`src/rtl/hdlc_mon_pkg.sv`:
```
// Shared types and constants for the HDLC line monitor.
package hdlc_mon_pkg;

  typedef enum logic {
    HUNT     = 1'b0,
    IN_FRAME = 1'b1
  } hdlcState_t;

  typedef enum logic [1:0] {
    SEL_OK    = 2'd0,
    SEL_ERR   = 2'd1,
    SEL_ABORT = 2'd2,
    SEL_FLAG  = 2'd3
  } rdSel_t;

  localparam logic [7:0]  FLAG_PAT    = 8'h7E;
  localparam logic [7:0]  ABORT_PAT   = 8'h7F;
  localparam int unsigned STUFF_RUN   = 5;
  localparam int unsigned BCNT_W      = 11;
  localparam int unsigned NUM_CLASSES = 4;

endpackage

```
`src/rtl/hdlc_line_monitor_ch.sv`:
```
// One monitored HDLC line: flag/abort/idle detection, frame alignment checks
// and four saturating event counters.
module hdlc_line_monitor_ch
  import hdlc_mon_pkg::*;
#(
  parameter int unsigned CNT_W     = 16,
  parameter int unsigned IDLE_LEN  = 15,
  parameter int unsigned MAX_BYTES = 128
) (
  input  logic                         Clk,
  input  logic                         Rst,
  input  logic                         Rx,
  input  logic                         RxEn,
  input  logic [NUM_CLASSES-1:0]       ClrSel,
  output logic                         FlagDetect,
  output logic                         AbortDetect,
  output logic                         IdleDetect,
  output logic                         InFrame,
  output logic                         FrameOk,
  output logic                         FrameErr,
  output logic [NUM_CLASSES*CNT_W-1:0] CntFlat
);

  hdlcState_t        state, stateNext;
  logic [7:0]        shiftReg, shiftNext;
  logic [7:0]        onesRun, onesNext;
  logic [BCNT_W-1:0] bitCnt, bitCntNext, bitInc, dataBits;
  logic              stuffed, flagEv, abortEv, okEv, errEv;
  logic [NUM_CLASSES-1:0] ev;
  logic [CNT_W-1:0]  cnt [NUM_CLASSES];

  always_comb begin
    stateNext  = state;
    shiftNext  = shiftReg;
    onesNext   = onesRun;
    bitCntNext = bitCnt;
    bitInc     = bitCnt;
    dataBits   = '0;
    stuffed    = 1'b0;
    flagEv     = 1'b0;
    abortEv    = 1'b0;
    okEv       = 1'b0;
    errEv      = 1'b0;
    if (RxEn) begin
      shiftNext = {shiftReg[6:0], Rx};
      stuffed   = !Rx && (onesRun == 8'(STUFF_RUN));
      if (Rx)
        onesNext = (onesRun == 8'(IDLE_LEN)) ? onesRun : onesRun + 8'd1;
      else
        onesNext = '0;
      bitInc     = (stuffed || bitCnt == '1) ? bitCnt : bitCnt + 11'd1;
      dataBits   = bitInc - 11'd8;
      bitCntNext = bitInc;
      if (shiftNext == FLAG_PAT) begin
        flagEv     = 1'b1;
        bitCntNext = '0;
        stateNext  = IN_FRAME;
        // A count of exactly 8 is the closing flag itself: inter-frame fill.
        if (state == IN_FRAME && bitInc != 11'd8) begin
          if (bitInc == '1 || bitInc < 11'd8 || dataBits[2:0] != 3'd0 ||
              32'(dataBits[10:3]) > MAX_BYTES)
            errEv = 1'b1;
          else
            okEv = 1'b1;
        end
      end else if (shiftNext == ABORT_PAT) begin
        abortEv   = 1'b1;
        stateNext = HUNT;
      end
    end
  end

  assign ev = {flagEv, abortEv, errEv, okEv};

  always_ff @(posedge Clk) begin
    if (Rst) begin
      state       <= HUNT;
      shiftReg    <= 8'hFF;
      onesRun     <= '0;
      bitCnt      <= '0;
      FlagDetect  <= 1'b0;
      AbortDetect <= 1'b0;
      FrameOk     <= 1'b0;
      FrameErr    <= 1'b0;
      cnt         <= '{default: '0};
    end else begin
      state       <= stateNext;
      shiftReg    <= shiftNext;
      onesRun     <= onesNext;
      bitCnt      <= bitCntNext;
      FlagDetect  <= flagEv;
      AbortDetect <= abortEv;
      FrameOk     <= okEv;
      FrameErr    <= errEv;
      // Clear-on-read reloads with the same-cycle event so none is dropped.
      for (int unsigned k = 0; k < NUM_CLASSES; k++) begin
        if (ClrSel[k])
          cnt[k] <= CNT_W'(ev[k]);
        else if (ev[k] && cnt[k] != '1)
          cnt[k] <= cnt[k] + 1'b1;
      end
    end
  end

  assign IdleDetect = (onesRun == 8'(IDLE_LEN));
  assign InFrame    = (state == IN_FRAME);

  always_comb begin
    CntFlat = '0;
    for (int unsigned k = 0; k < NUM_CLASSES; k++)
      CntFlat[k*CNT_W +: CNT_W] = cnt[k];
  end

endmodule

```
`src/rtl/hdlc_line_monitor.sv`:
```
// Multi-channel HDLC line monitor: NUM_CH independent channel checkers
// sharing one registered statistics read port.
module hdlc_line_monitor
  import hdlc_mon_pkg::*;
#(
  parameter int unsigned NUM_CH    = 4,
  parameter int unsigned CNT_W     = 16,
  parameter int unsigned IDLE_LEN  = 15,
  parameter int unsigned MAX_BYTES = 128,
  localparam int unsigned CH_W     = (NUM_CH > 1) ? $clog2(NUM_CH) : 1
) (
  input  logic              Clk,
  input  logic              Rst,
  input  logic [NUM_CH-1:0] Rx,
  input  logic [NUM_CH-1:0] RxEn,
  output logic [NUM_CH-1:0] FlagDetect,
  output logic [NUM_CH-1:0] AbortDetect,
  output logic [NUM_CH-1:0] IdleDetect,
  output logic [NUM_CH-1:0] InFrame,
  output logic [NUM_CH-1:0] FrameOk,
  output logic [NUM_CH-1:0] FrameErr,
  input  logic              RdEn,
  input  logic              RdClr,
  input  logic [CH_W-1:0]   RdCh,
  input  logic [1:0]        RdSel,
  output logic [CNT_W-1:0]  RdData,
  output logic              RdValid
);

  logic [NUM_CLASSES*CNT_W-1:0] cntFlat [NUM_CH];
  logic [CNT_W-1:0]             rdMux;

  for (genvar c = 0; c < NUM_CH; c++) begin : g_ch
    logic [NUM_CLASSES-1:0] clrSel;
    assign clrSel = (RdEn && RdClr && RdCh == CH_W'(c)) ?
                    (NUM_CLASSES'(1) << RdSel) : '0;

    hdlc_line_monitor_ch #(
      .CNT_W     (CNT_W),
      .IDLE_LEN  (IDLE_LEN),
      .MAX_BYTES (MAX_BYTES)
    ) u_ch (
      .Clk         (Clk),
      .Rst         (Rst),
      .Rx          (Rx[c]),
      .RxEn        (RxEn[c]),
      .ClrSel      (clrSel),
      .FlagDetect  (FlagDetect[c]),
      .AbortDetect (AbortDetect[c]),
      .IdleDetect  (IdleDetect[c]),
      .InFrame     (InFrame[c]),
      .FrameOk     (FrameOk[c]),
      .FrameErr    (FrameErr[c]),
      .CntFlat     (cntFlat[c])
    );
  end

  // Out-of-range channel selects read as zero.
  always_comb begin
    rdMux = '0;
    for (int unsigned c = 0; c < NUM_CH; c++)
      if (RdCh == CH_W'(c))
        rdMux = cntFlat[c][RdSel*CNT_W +: CNT_W];
  end

  always_ff @(posedge Clk) begin
    if (Rst) begin
      RdValid <= 1'b0;
      RdData  <= '0;
    end else begin
      RdValid <= RdEn;
      if (RdEn)
        RdData <= rdMux;
    end
  end

endmodule

```
`config.mk`:
```
export PLATFORM = asap7
export DESIGN_NAME = hdlc_line_monitor
export DESIGN_NICKNAME = d
export VERILOG_FILES = /design/src/rtl/hdlc_mon_pkg.sv /design/src/rtl/hdlc_line_monitor_ch.sv /design/src/rtl/hdlc_line_monitor.sv
export SDC_FILE = /design/constraint.sdc
export NUM_CORES = 1
export LEC_CHECK = 0
export BUFFER_PORTS_ARGS = -buffer_cell BUFx2_ASAP7_75t_R
export CAP_MARGIN = 20
export CORE_MARGIN = 2
export CORE_UTILIZATION = 50
export CORNER = WC
export DETAILED_ROUTE_END_ITERATION = 10
export PLACE_DENSITY = 0.69
export RECOVER_POWER = 50
export SLEW_MARGIN = 20
export SYNTH_ARGS = -nofsm -noshare
export SYNTH_HDL_FRONTEND = slang
export SYNTH_SLANG_ARGS = --single-unit
```
`constraint.sdc`:
```
# times in ps, capacitances in fF
create_clock -name Clk -period 2030 [get_ports Clk]
set_clock_uncertainty 20 [all_clocks]
set_input_delay 203 -clock Clk [delete_from_list [all_inputs] [get_ports Clk]]
set_output_delay 203 -clock Clk [all_outputs]
set_load 5 [all_outputs]
```
==> impl_summary.md, run 1 <==
Routing
The number of nets with antenna violations after routing is 0. The number of DRC violations after detailed routing is 0. Dividing the detail-routed via count by the number of cells gives between 8 and 9.

For this block, the initial DRC count from the detailed router was between 700 and 800. Dividing the detail-routed wire length by the instance count gives approximately 2.5 µm. Detailed routing inserted a total of ~25000 vias. Wires add up to 7.36 mm. Before antenna repair, the detailed router went through 4 iterations.

Die
The floorplan has between 90 and 100 rows. The width of the chip is 30.3 µm. The die area is between 900 and 1000 µm². The number of top-level design ports is 57. The initial utilization of the core area, before any placement, comes to around 50%. The area of the core is approximately 700 µm². The y dimension of the die is between 30 and 40 µm.

Layout
Registers take between 100 and 150 µm². The number of antenna repair diodes is 0. The total of fill cells in the finished design is between 3000 and 4000. In the final layout, the share of cells above drive strength 1 is 26.6%. The relative area change from synthesis to final layout is 1.75%. The finished layout cell area is about 350 µm². In the final design database the tool counted between 2000 and 3000 nets.

The most common library cell in the layout ignoring fill and taps is DFFHQNx1_ASAP7_75t_R. In the layout the commonest cells are DFFHQNx1_ASAP7_75t_R, INVx1_ASAP7_75t_R, NAND2x1_ASAP7_75t_R, OR3x1_ASAP7_75t_R, OA211x2_ASAP7_75t_R. The multi-input combinational cell area is about 200 µm².

CTS
The number of levels the H-tree was split into is 1. Clock-pin slew was measured on the worst setup and hold paths at about 23 ps. The hold buffer count at CTS is 0.

The worst-case clock buffer depth is 3. The TritonCTS buffer count is 25. The number of clock sinks seen by CTS is slightly below 400. Clock latency on the worst-skew pair, taken at its later pin, is 139 ps. The number of gates resized after CTS was 0. The post-CTS setup repair buffer count is 0. The TritonCTS clock tree is built.

The cell sitting at the root of the clock tree is a BUFx8_ASAP7_75t_R.

Critical path
The category of the worst setup path capture point is a register. The critical path startpoint category is an input pin. The capture instance of the worst register-to-register path is g_ch[3].u_ch.CntFlat[27]. Counting cells, the worst reg-to-reg path comes to 8. For the worst setup path, the data arrival time is around 1100 ps. The worst register-to-register path has a setup slack of approximately 1200 ps. In this run the worst setup path terminates at g_ch[0].u_ch.CntFlat[16]. In this run the critical register-to-register path is launched from g_ch[3].u_ch.onesRun[4].

The maximum fanout along the worst path is 52. The critical path starts at Rst. The required time reported for the critical path endpoint is approximately 2100 ps. The critical path in this run is classified as in2reg.

Power and ir drop
Of the total power, the share spent switching nets is a little under a quarter. The internal power is ~270 µW. Of the total power, combinational logic draws about 8.6%. The sequential group share of total power is 51.4%. The leakage power figure is 4.49 µW. IR analysis of the VDD net gives a maximum drop of 0.573 mV. The clock network fraction of total power is roughly 40%.

The power density normalized to cell area is 1030 nW/µm². The reported net switching power is ~84 µW.

Min path
The class of the tightest hold or removal check is reg2reg.

STA
The total of endpoints with negative setup slack in the final report is 0. The part of the cycle the worst path needs is ~50%. At the pin with the least slew margin, the transition time is 824 ps.

The worst slew slack as a fraction of its limit is -157%. Counting I/O delays and the setup requirement, the final critical path takes 1006 ps. The max-slew violation total from the final report is 240.

Setup repair after global routing left no endpoint under its margin. The hold violation total from the final report is 0. The upper clock frequency limit is between 900 and 1000 MHz. For the final routed database, the setup TNS stands at 0 ps.

Placement
During placement, the flow inserted port buffers numbering between 50 and 60. At the end of routability-driven placement, the weighted congestion stood at around 0.6. The placed instance area is between 300 and 400 µm². The estimated wirelength of the detail-placed design is approximately 5.3 mm.

Global route
The via count of the first global-routing pass came to between 20000 and 25000. The total track usage is a little under a tenth. The first global-routing pass estimated approximately 11 mm of wire. The total overflow reported by the global router is 0. Entering global routing, the biggest net connects between 100 and 150 pins.

Synth
The total nets after synthesis is ~2900. The netlist uses 39 different library cells. The post-synthesis cell area is about 350 µm². Counting flops and latches in the post-synthesis netlist gives slightly below 400. Synthesis handed over a netlist of between 2000 and 3000 instances.

The cell taking the most area after synthesis is DFFHQNx1_ASAP7_75t_R. For this run, the register share of the synthesized area comes to about a third. By area the synthesized netlist is led by DFFHQNx1_ASAP7_75t_R, OA211x2_ASAP7_75t_R, NAND2x1_ASAP7_75t_R. The number of warnings reported in the yosys synthesis log is 1. The fraction of synthesized cell area taken by the top area cell type is between 30% and 40%. The synthesized area per cell is about 0.12 µm².

Status
The final reports fail on capacitance limit, slew limit. The flow ran to the end, but the final reports show violations.

Run
The max-cap violation count is 1.
-- cell families after synthesis --
family	synth area share (%)
DFF	33.4
buffers and inverters	8.57
xor gates and xnor gates	2.63
AOI/OAI and AO/OA	22.4
and+or+nand+nor	33.0
-- worst max-delay path, stage by stage --
cell and delay (ps):
BUFx2_ASAP7_75t_R 95, INVx1_ASAP7_75t_R 407, BUFx2_ASAP7_75t_R 234, AND2x2_ASAP7_75t_R 67
OA31x2_ASAP7_75t_R 40, OA22x2_ASAP7_75t_R 33
-- power groups by stage --
stage               sequential (µW)  combinational, µW  clock [µW]
finish                          186               31.3         145
floorplan                       192               27.3           0
detailed placement              193               30.3           0
global route                    186               32.5         152
global placement                193               30.1           0
CTS                             187               30.3         146
-- stage by stage --
stage	utilization [%]	power, µW	hold WS, ps	std cells	worst slack [ps]
floorplan	-	219	60.1	2871	1238
global placement	50.3	223	62.7	2949	1130
detailed placement	50.3	223	65.5	2949	1114
CTS	51.8	363	65.6	2994	1208
global route	51.9	371	69.4	2999	1001
finish	51.9	363	65.4	2999	1024
-- synth_stat cells, drive strengths merged --
library cell,n
AND2,134
AND3,180
AND4,29
AND5,18
AO21,154
AO211,3
AO22,4
AO221,8
AO31,23
AO32,8
AOI21,50
AOI211,20
AOI22,2
AOI221,1
BUF,228
DFFHQN,397
INV,293
NAND2,264
NAND3,7
NOR2,129
NOR3,31
OA21,82
OA211,214
OA22,6
OA221,1
OA31,13
OA33,1
OAI21,64
OAI22,6
OR2,82
OR3,224
OR4,109
OR5,29
XNOR2,20
XOR2,37
-- metal layers --
layer  wire, µm  global-route usage (%)
M2         2930                    22.3
M3         3650                    18.6
M4          617                    1.65
M5          166                    1.45
M6            0                       0
M7            0                       0
-- registers in the layout (all words and copies together) (netlist names) --
register / cells
g_ch.u_ch.FlagDetect: 4
g_ch.u_ch.FrameOk: 4
g_ch.u_ch.AbortDetect: 4
RdValid: 1
g_ch.u_ch.InFrame: 4
g_ch.u_ch.onesRun: 32
RdData: 16
g_ch.u_ch.bitCnt: 44
g_ch.u_ch.FrameErr: 4
g_ch.u_ch.shiftReg: 28
g_ch.u_ch.CntFlat: 256
-- how the worst min path moves through the flow --
stage                             start  cells after the start                  endpoint  slack (ps)
3_5_place_dp   g_ch[0].u_ch.CntFlat[31]                      1  g_ch[0].u_ch.CntFlat[31]          65
4_1_cts        g_ch[0].u_ch.CntFlat[31]                      1  g_ch[0].u_ch.CntFlat[31]          66
2_1_floorplan   g_ch[0].u_ch.CntFlat[4]                      1   g_ch[0].u_ch.CntFlat[4]          60
6_report       g_ch[0].u_ch.CntFlat[31]                      1  g_ch[0].u_ch.CntFlat[31]          65
3_3_place_gp    g_ch[0].u_ch.CntFlat[4]                      1   g_ch[0].u_ch.CntFlat[4]          63
5_1_grt        g_ch[0].u_ch.CntFlat[31]                      1  g_ch[0].u_ch.CntFlat[31]          69
-- cell type report --
type,instances,area share (%)
clock buffer,38,2.73
clock inverter,7,0.173
inverter,293,3.63
multi-input combinational,1953,57.1
sequential,397,32.8
tap,241,1.99
timing repair buffer,70,1.62
(Power assumes the default switching activity.)
==> run 2: changes to the inputs <==
==> constraint.sdc (replaced) <==
# times in ps, capacitances in fF
create_clock -name Clk -period 990 [get_ports Clk]
set_clock_uncertainty 20 [all_clocks]
set_input_delay 99 -clock Clk [delete_from_list [all_inputs] [get_ports Clk]]
set_output_delay 99 -clock Clk [all_outputs]
set_load 5 [all_outputs]
==> run 2 against run 1 <==
  * The flow still finishes with violations (capacitance limit, slew limit)
  * Sequential share of layout area is essentially flat
  * Worst hold slack lost 54 ps
  * Routed wire length shrank 2.7%
  * Largest cell class unchanged
==> impl_summary.md, run 2 (synthesized netlist as in run 1, its figures left out) <==
Global route
The pin count of the biggest net entering global routing is 78 (-28%). The total track usage came to 8.88% (-0.20 points). The first-pass GRT wire length is 11.2 mm (-1.4%).

The total overflow reported by the global router is 0 (unchanged). The via count of the first global-routing pass came to 22131 (+0.30%).

Routing
The number of iterations in the first detailed-routing pass is 4 (unchanged). The average wire per standard cell is 2.39 µm (-2.8%). The number of nets with antenna violations after routing came to 0 (unchanged). The post-route M2 wirelength is 2.91 mm (-0.55%). The total via count after detailed routing came to 24717 (-1.3%). The wire length after detailed routing came to 7.16 mm (-2.7%).

The wire length on M4 came to 622 µm (+0.81%). The number of DRC violations after detailed routing is 0 (unchanged). The first-iteration detailed-routing DRC count came to 621 (-18%). The via count normalized by instance count is 8.23 (-1.5%). The wire length on M3 is 3.44 mm (-5.7%). Routed signal wires occupy layers up through M5.

STA
The final critical path time including I/O delays and setup is around 830 ps. The worst slew slack as a fraction of its limit was -155% (+2.2 points). The upper clock frequency limit is 1200 MHz. The hold violation total from the final report is 0 (unchanged).

The least setup slack across all paths after layout came to 156 ps (-868 ps). The max-slew violation total from the final report came to 62 (-74%). The final critical path takes up about 84% of the cycle.

The transition time at the pin with the least slew margin is 817 ps (-7.12 ps). The total of endpoints with negative setup slack in the final report is 0 (unchanged). Setup repair after global routing left no endpoint under its margin. The sum of negative setup slack is 0 ps (unchanged).

CTS
The post-CTS setup repair buffer count came to 0 (unchanged). The worst-case clock buffer depth is 3 (unchanged). The hold buffer count at CTS is 1 (+1). The clock insertion delay at the later pin of the skew report is 142 ps (+3 ps). The count of instances resized after the clock tree is built was 0 (unchanged). The TritonCTS buffer count was 25 (unchanged).

The TritonCTS clock tree is built. The number of clock sinks seen by CTS is 397 (unchanged). The clock transition time at the flip-flop clock pins of the worst setup and hold paths is 23 ps (about the same). The root cell of the clock tree is BUFx8_ASAP7_75t_R.

The number of levels the H-tree was split into is 1 (unchanged).

Die
The area of the core is 680 µm² (unchanged). The y dimension of the die is 30.3 µm (unchanged). The number of top-level design ports is 57 (unchanged). The number of placement rows was 96 (unchanged). The width of the chip was 30.3 µm (unchanged). The die area is 921 µm² (unchanged).

The initial standard-cell utilization of the core came to 51.0% (unchanged).

Layout
The share of final-layout standard cells stronger than drive strength 1 is 26.6% (+0.070 points). The relative area change from synthesis to final layout is 1.78% (about the same). The finished layout cell area came to 353 µm² (about the same). Leaving out fill and tap cells, the most frequent cells in the layout are DFFHQNx1_ASAP7_75t_R, INVx1_ASAP7_75t_R, NAND2x1_ASAP7_75t_R, OR3x1_ASAP7_75t_R, OA211x2_ASAP7_75t_R. The net total in the final layout is 2759 (+0.11%). The most common library cell in the layout ignoring fill and taps is DFFHQNx1_ASAP7_75t_R. The flip-flop count of the largest register after layout is 256 (unchanged).

The number of antenna repair diodes is 0 (unchanged). The count of non-filler cells in the finished layout was 3003 (+0.13%).

Critical path
The critical path startpoint category is a register. The worst setup path is captured at a register. The maximum fanout along the worst path is 15 (-71%). The required time reported for the critical path endpoint came to 1080 ps (-1038 ps). The data arrival time at the worst-slack endpoint is 923 ps (-170 ps). The critical setup path kind is reg2reg.

Status
The flow ran to the end, but the final reports show violations. The checks that failed: capacitance limit, slew limit.

Power and ir drop
The power density normalized to cell area was 2100 nW/µm² (+100%). The leakage power figure came to 4.49 µW (about the same). The total design power is 740 µW (+100%). The highest ir drop seen on vdd is 1.61 mV (+180%).

Min path
The min-delay analysis places its worst path in the category in2reg.

Placement
The placed instance area was 343 µm² (+0.11%). The total instance count after detailed placement was 2953 (+0.14%). The post-placement worst setup slack is 174 ps (-940 ps). The number of I/O port buffers is 56 (unchanged). The estimated wirelength of the detail-placed design is 5.23 mm (-1.9%). The routability-driven placement congestion ratio is 0.594 (-0.24%).

Run
The max-cap violation count came to 1 (unchanged).
run 2: area by class of cell:
cell class              count  area, µm²
fillers                  3431        327
multi-input cells        1953        201
flip-flops and latches    397        116
inverters                 293       12.8
clock buffers              35       9.37
well taps                 241       7.03
repair buffers             73       5.67
clock inverters            11       1.20
run 2: worst paths after layout:
| kind | slack [ps] | cells past startpoint | start | end |
|---|---|---|---|---|
| max | 156 | 8 | g_ch[3].u_ch.onesRun[4] | g_ch[3].u_ch.CntFlat[27] |
| min | 11 | 3 | Rx[0] | g_ch[0].u_ch.onesRun[3] |
| max reg2reg | 156 | 8 | g_ch[3].u_ch.onesRun[4] | g_ch[3].u_ch.CntFlat[27] |
| min reg2reg | 65 | 1 | g_ch[0].u_ch.CntFlat[31] | g_ch[0].u_ch.CntFlat[31] |
run 2: through the flow:
stage / util, % / hold slack, ps
3_3_place_gp: 50.3 / 62.7
5_1_grt: 51.9 / 2.56
6_report: 51.9 / 11.0
4_1_cts: 51.9 / 0.667
3_5_place_dp: 50.4 / 64.7
2_1_floorplan: - / 60.1
run 2: per-layer routing:
layer | track usage, % | up-vias
M4 | 1.37 | 127
M3 | 17.7 | 1324
M1 | - | 9701
M6 | 0 | 0
M7 | 0 | -
M2 | 22.5 | 13565
M5 | 1.53 | 0
run 2: power breakdown:
group | switching (µW) | internal [µW]
clock network | 139 | 161
logic | 34.2 | 21.6
registers | 2.98 | 377
total | 176 | 560
run 2: critical path, cell delays in order, from the launching register on:
cell,delay (ps)
DFFHQNx1_ASAP7_75t_R,108
AND4x1_ASAP7_75t_R,61
AND5x1_ASAP7_75t_R,145
NOR3x1_ASAP7_75t_R,94
OAI21x1_ASAP7_75t_R,47
AO221x1_ASAP7_75t_R,56
AND4x1_ASAP7_75t_R,138
AND5x1_ASAP7_75t_R,87
OA21x2_ASAP7_75t_R,35
==> run 3: changes to the inputs <==
--- a/config.mk
+++ b/config.mk
@@ -11,7 +11,7 @@
 export CORE_UTILIZATION = 50
 export CORNER = WC
 export DETAILED_ROUTE_END_ITERATION = 10
-export PLACE_DENSITY = 0.69
+export PLACE_DENSITY = 0.72
 export RECOVER_POWER = 50
 export SLEW_MARGIN = 20
 export SYNTH_ARGS = -nofsm -noshare
==> constraint.sdc (replaced) <==
# times in ps, capacitances in fF
create_clock -name Clk -period 742 [get_ports Clk]
set_clock_uncertainty 20 [all_clocks]
set_input_delay 74.2 -clock Clk [delete_from_list [all_inputs] [get_ports Clk]]
set_output_delay 74.2 -clock Clk [all_outputs]
set_load 5 [all_outputs]
==> run 3 against run 2 <==
  * Sequential share of layout area down 0.39 points
  * Sequential power grew 33%
  * Global-route usage rose by 0.087 points
  * Utilization grew 0.63 points
  * Routed wire length up 1.9%
  * Largest cell class unchanged
  * Register-to-register slack got worse by 130 ps
  * The run ends with slew limit unresolved
  * Largest power group unchanged
  * Worst hold slack worse by 2.2 ps
  * Critical path depth increased by 2
  * Flip-flop and latch count stayed put
==> impl_summary.md, run 3 (synthesized netlist as in run 1, its figures left out) <==
STA
The final critical path time including I/O delays and setup is 718 ps (-116 ps). The least setup slack across all paths after layout was 24.2 ps (-132 ps). The transition time at the pin with the least slew margin is 576 ps (-241 ps).

The part of the cycle the worst path needs is 96.7% (+13 points). The sum of negative setup slack is 0 ps (unchanged). The hold violation total from the final report is 0 (unchanged). Setup repair after global routing left no endpoint under its margin.

The max-slew violation total from the final report is 99 (+60%). The worst slew slack as a fraction of its limit is -79.8% (+75 points). The upper clock frequency limit is 1390 MHz (+16%). The total of endpoints with negative setup slack in the final report was 0 (unchanged).

Critical path
The required time reported for the critical path endpoint came to 835 ps (-244 ps). The count of cells along the worst register-to-register path is 10 (+2). The critical setup path kind is reg2reg. STA classifies the critical path startpoint as a register. The maximum fanout along the worst path is 14 (-1).

STA classifies the critical path endpoint as a register. The data arrival time at the worst-slack endpoint is 811 ps (-112 ps).

CTS
The clock transition time at the flip-flop clock pins of the worst setup and hold paths is 25 ps (about the same). The number of clock sinks seen by CTS came to 397 (unchanged). The TritonCTS buffer count is 24 (-4.0%). The clock insertion delay at the later pin of the skew report came to 140 ps (about the same).

The number of levels the H-tree was split into came to 1 (unchanged). The root cell of the clock tree is BUFx8_ASAP7_75t_R. TritonCTS built the clock tree. The worst-case clock buffer depth is 3 (unchanged).

Routing
The wire length after detailed routing is 7.30 mm (+1.9%). The wire length on M4 is 664 µm (+6.8%). The average wire per standard cell was 2.40 µm (+0.49%). The number of nets with antenna violations after routing came to 0 (unchanged). The total via count after detailed routing is 25299 (+2.4%). The via count normalized by instance count came to 8.31 (+0.94%). The number of iterations in the first detailed-routing pass is 4 (unchanged). The first-iteration detailed-routing DRC count came to 791 (+27%). The post-route M2 wirelength is 2.90 mm (-0.34%). The wire length on M3 came to 3.60 mm (+4.8%). The number of DRC violations after detailed routing is 0 (unchanged).

Placement
The total instance count after detailed placement is 2994 (+1.4%). The post-placement worst setup slack is 33.1 ps (-141 ps). The routability-driven placement congestion ratio was 0.610 (+2.8%). The estimated wirelength of the detail-placed design came to 5.35 mm (+2.3%). The number of I/O port buffers is 56 (unchanged).

Status
The checks that failed: slew limit. The flow ran to the end, but the final reports show violations.

Layout
The net total in the final layout is 2803 (+1.6%). The most common library cell in the layout ignoring fill and taps is DFFHQNx1_ASAP7_75t_R. The top cell types in the final layout, fill and taps aside, are DFFHQNx1_ASAP7_75t_R, INVx1_ASAP7_75t_R, NAND2x1_ASAP7_75t_R, OR3x1_ASAP7_75t_R, OA211x2_ASAP7_75t_R.

The number of antenna repair diodes is 0 (unchanged). The share of final-layout standard cells stronger than drive strength 1 is 27.9% (+1.2 points). From synthesis to final layout, the design area changed by 3.01%.

The count of non-filler cells in the finished layout is 3045 (+1.4%). The flip-flop count of the largest register after layout came to 256 (unchanged). The final cell utilization of the core was 52.5% (+0.63 points).

Die
The number of placement rows was 96 (unchanged). The initial standard-cell utilization of the core came to 51.0% (unchanged). The number of top-level design ports is 57 (unchanged). The area of the core is 680 µm² (unchanged). The width of the chip is 30.3 µm (unchanged). The die area is 921 µm² (unchanged).

The y dimension of the die came to 30.3 µm (unchanged).

Min path
The tightest min-delay check is of the in2reg type. The instance count along the most critical hold path is 5 (+2).

Power and ir drop
The leakage power figure is 4.58 µW (+2.0%). The power density normalized to cell area is 2830 nW/µm² (+35%). The highest ir drop seen on vdd is 1.77 mV (+9.8%).

Global route
The total overflow reported by the global router was 0 (unchanged). The via count of the first global-routing pass was 22034 (-0.44%). The pin count of the biggest net entering global routing is 69 (-12%). The first-pass GRT wire length is 11.3 mm (+0.41%).

The total track usage is 8.97% (+0.087 points).

Run
The max-cap violation count was 0 (-1).
## run 3: per-layer routing
metal | global-route usage [%] | share of wire (%) | up-vias
M5 | 1.20 | 1.8 | 0
M7 | 0 | 0 | -
M1 | - | - | 9787
M3 | 18.4 | 49 | 1413
M4 | 1.62 | 9.1 | 129
M2 | 22.2 | 40 | 13970
M6 | 0 | 0 | 0
## run 3: power breakdown
group / internal [µW] / switching (µW)
combinational: 30.0 / 46.8
clock: 240 / 182
sequential: 503 / 3.19
## run 3: final cells by class
cell class | count | area, µm²
timing repair buffer | 118 | 9.07
multi-input combinational | 1953 | 201
inverter | 293 | 12.8
sequential | 397 | 116
fill | 3423 | 323
clock buffer | 39 | 10.6
tap | 241 | 7.03
clock inverter | 4 | 0.612
## run 3: worst paths after layout
kind | slack [ps] | end | startpoint
worst max-delay path | 24 | g_ch[3].u_ch.CntFlat[4] | g_ch[3].u_ch.onesRun[6]
worst min-delay path | 9 | g_ch[1].u_ch.onesRun[4] | Rx[1]
worst max register to register | 24 | g_ch[3].u_ch.CntFlat[4] | g_ch[3].u_ch.onesRun[6]
worst min register to register | 66 | g_ch[0].u_ch.CntFlat[4] | g_ch[0].u_ch.CntFlat[4]
## run 3: worst max-delay path, stage by stage (launching register included)
cell and delay, ps:
DFFHQNx1_ASAP7_75t_R 102, AND4x1_ASAP7_75t_R 59, AND5x1_ASAP7_75t_R 63, BUFx3_ASAP7_75t_R 54, OA31x2_ASAP7_75t_R 66, OA22x2_ASAP7_75t_R 41, AND4x1_ASAP7_75t_R 52, OA211x2_ASAP7_75t_R 89
BUFx3_ASAP7_75t_R 62, AO31x2_ASAP7_75t_R 36, AND3x1_ASAP7_75t_R 36
## run 3: repair_timing
item                                   CTS  global route
endpoints found under the hold margin   17             0
resized for setup                        0             0
setup buffers                            0             0
hold buffers                             8             0
## run 3: metrics by stage
step | hold slack [ps] | power, µW | cell area, µm²
2_1_floorplan | 60.1 | 592 | 347
3_3_place_gp | 63.7 | 602 | 346
3_5_place_dp | 63.9 | 603 | 346
4_1_cts | 3.42 | 1010 | 358
5_1_grt | 2.62 | 1030 | 357
6_report | 8.78 | 1010 | 357
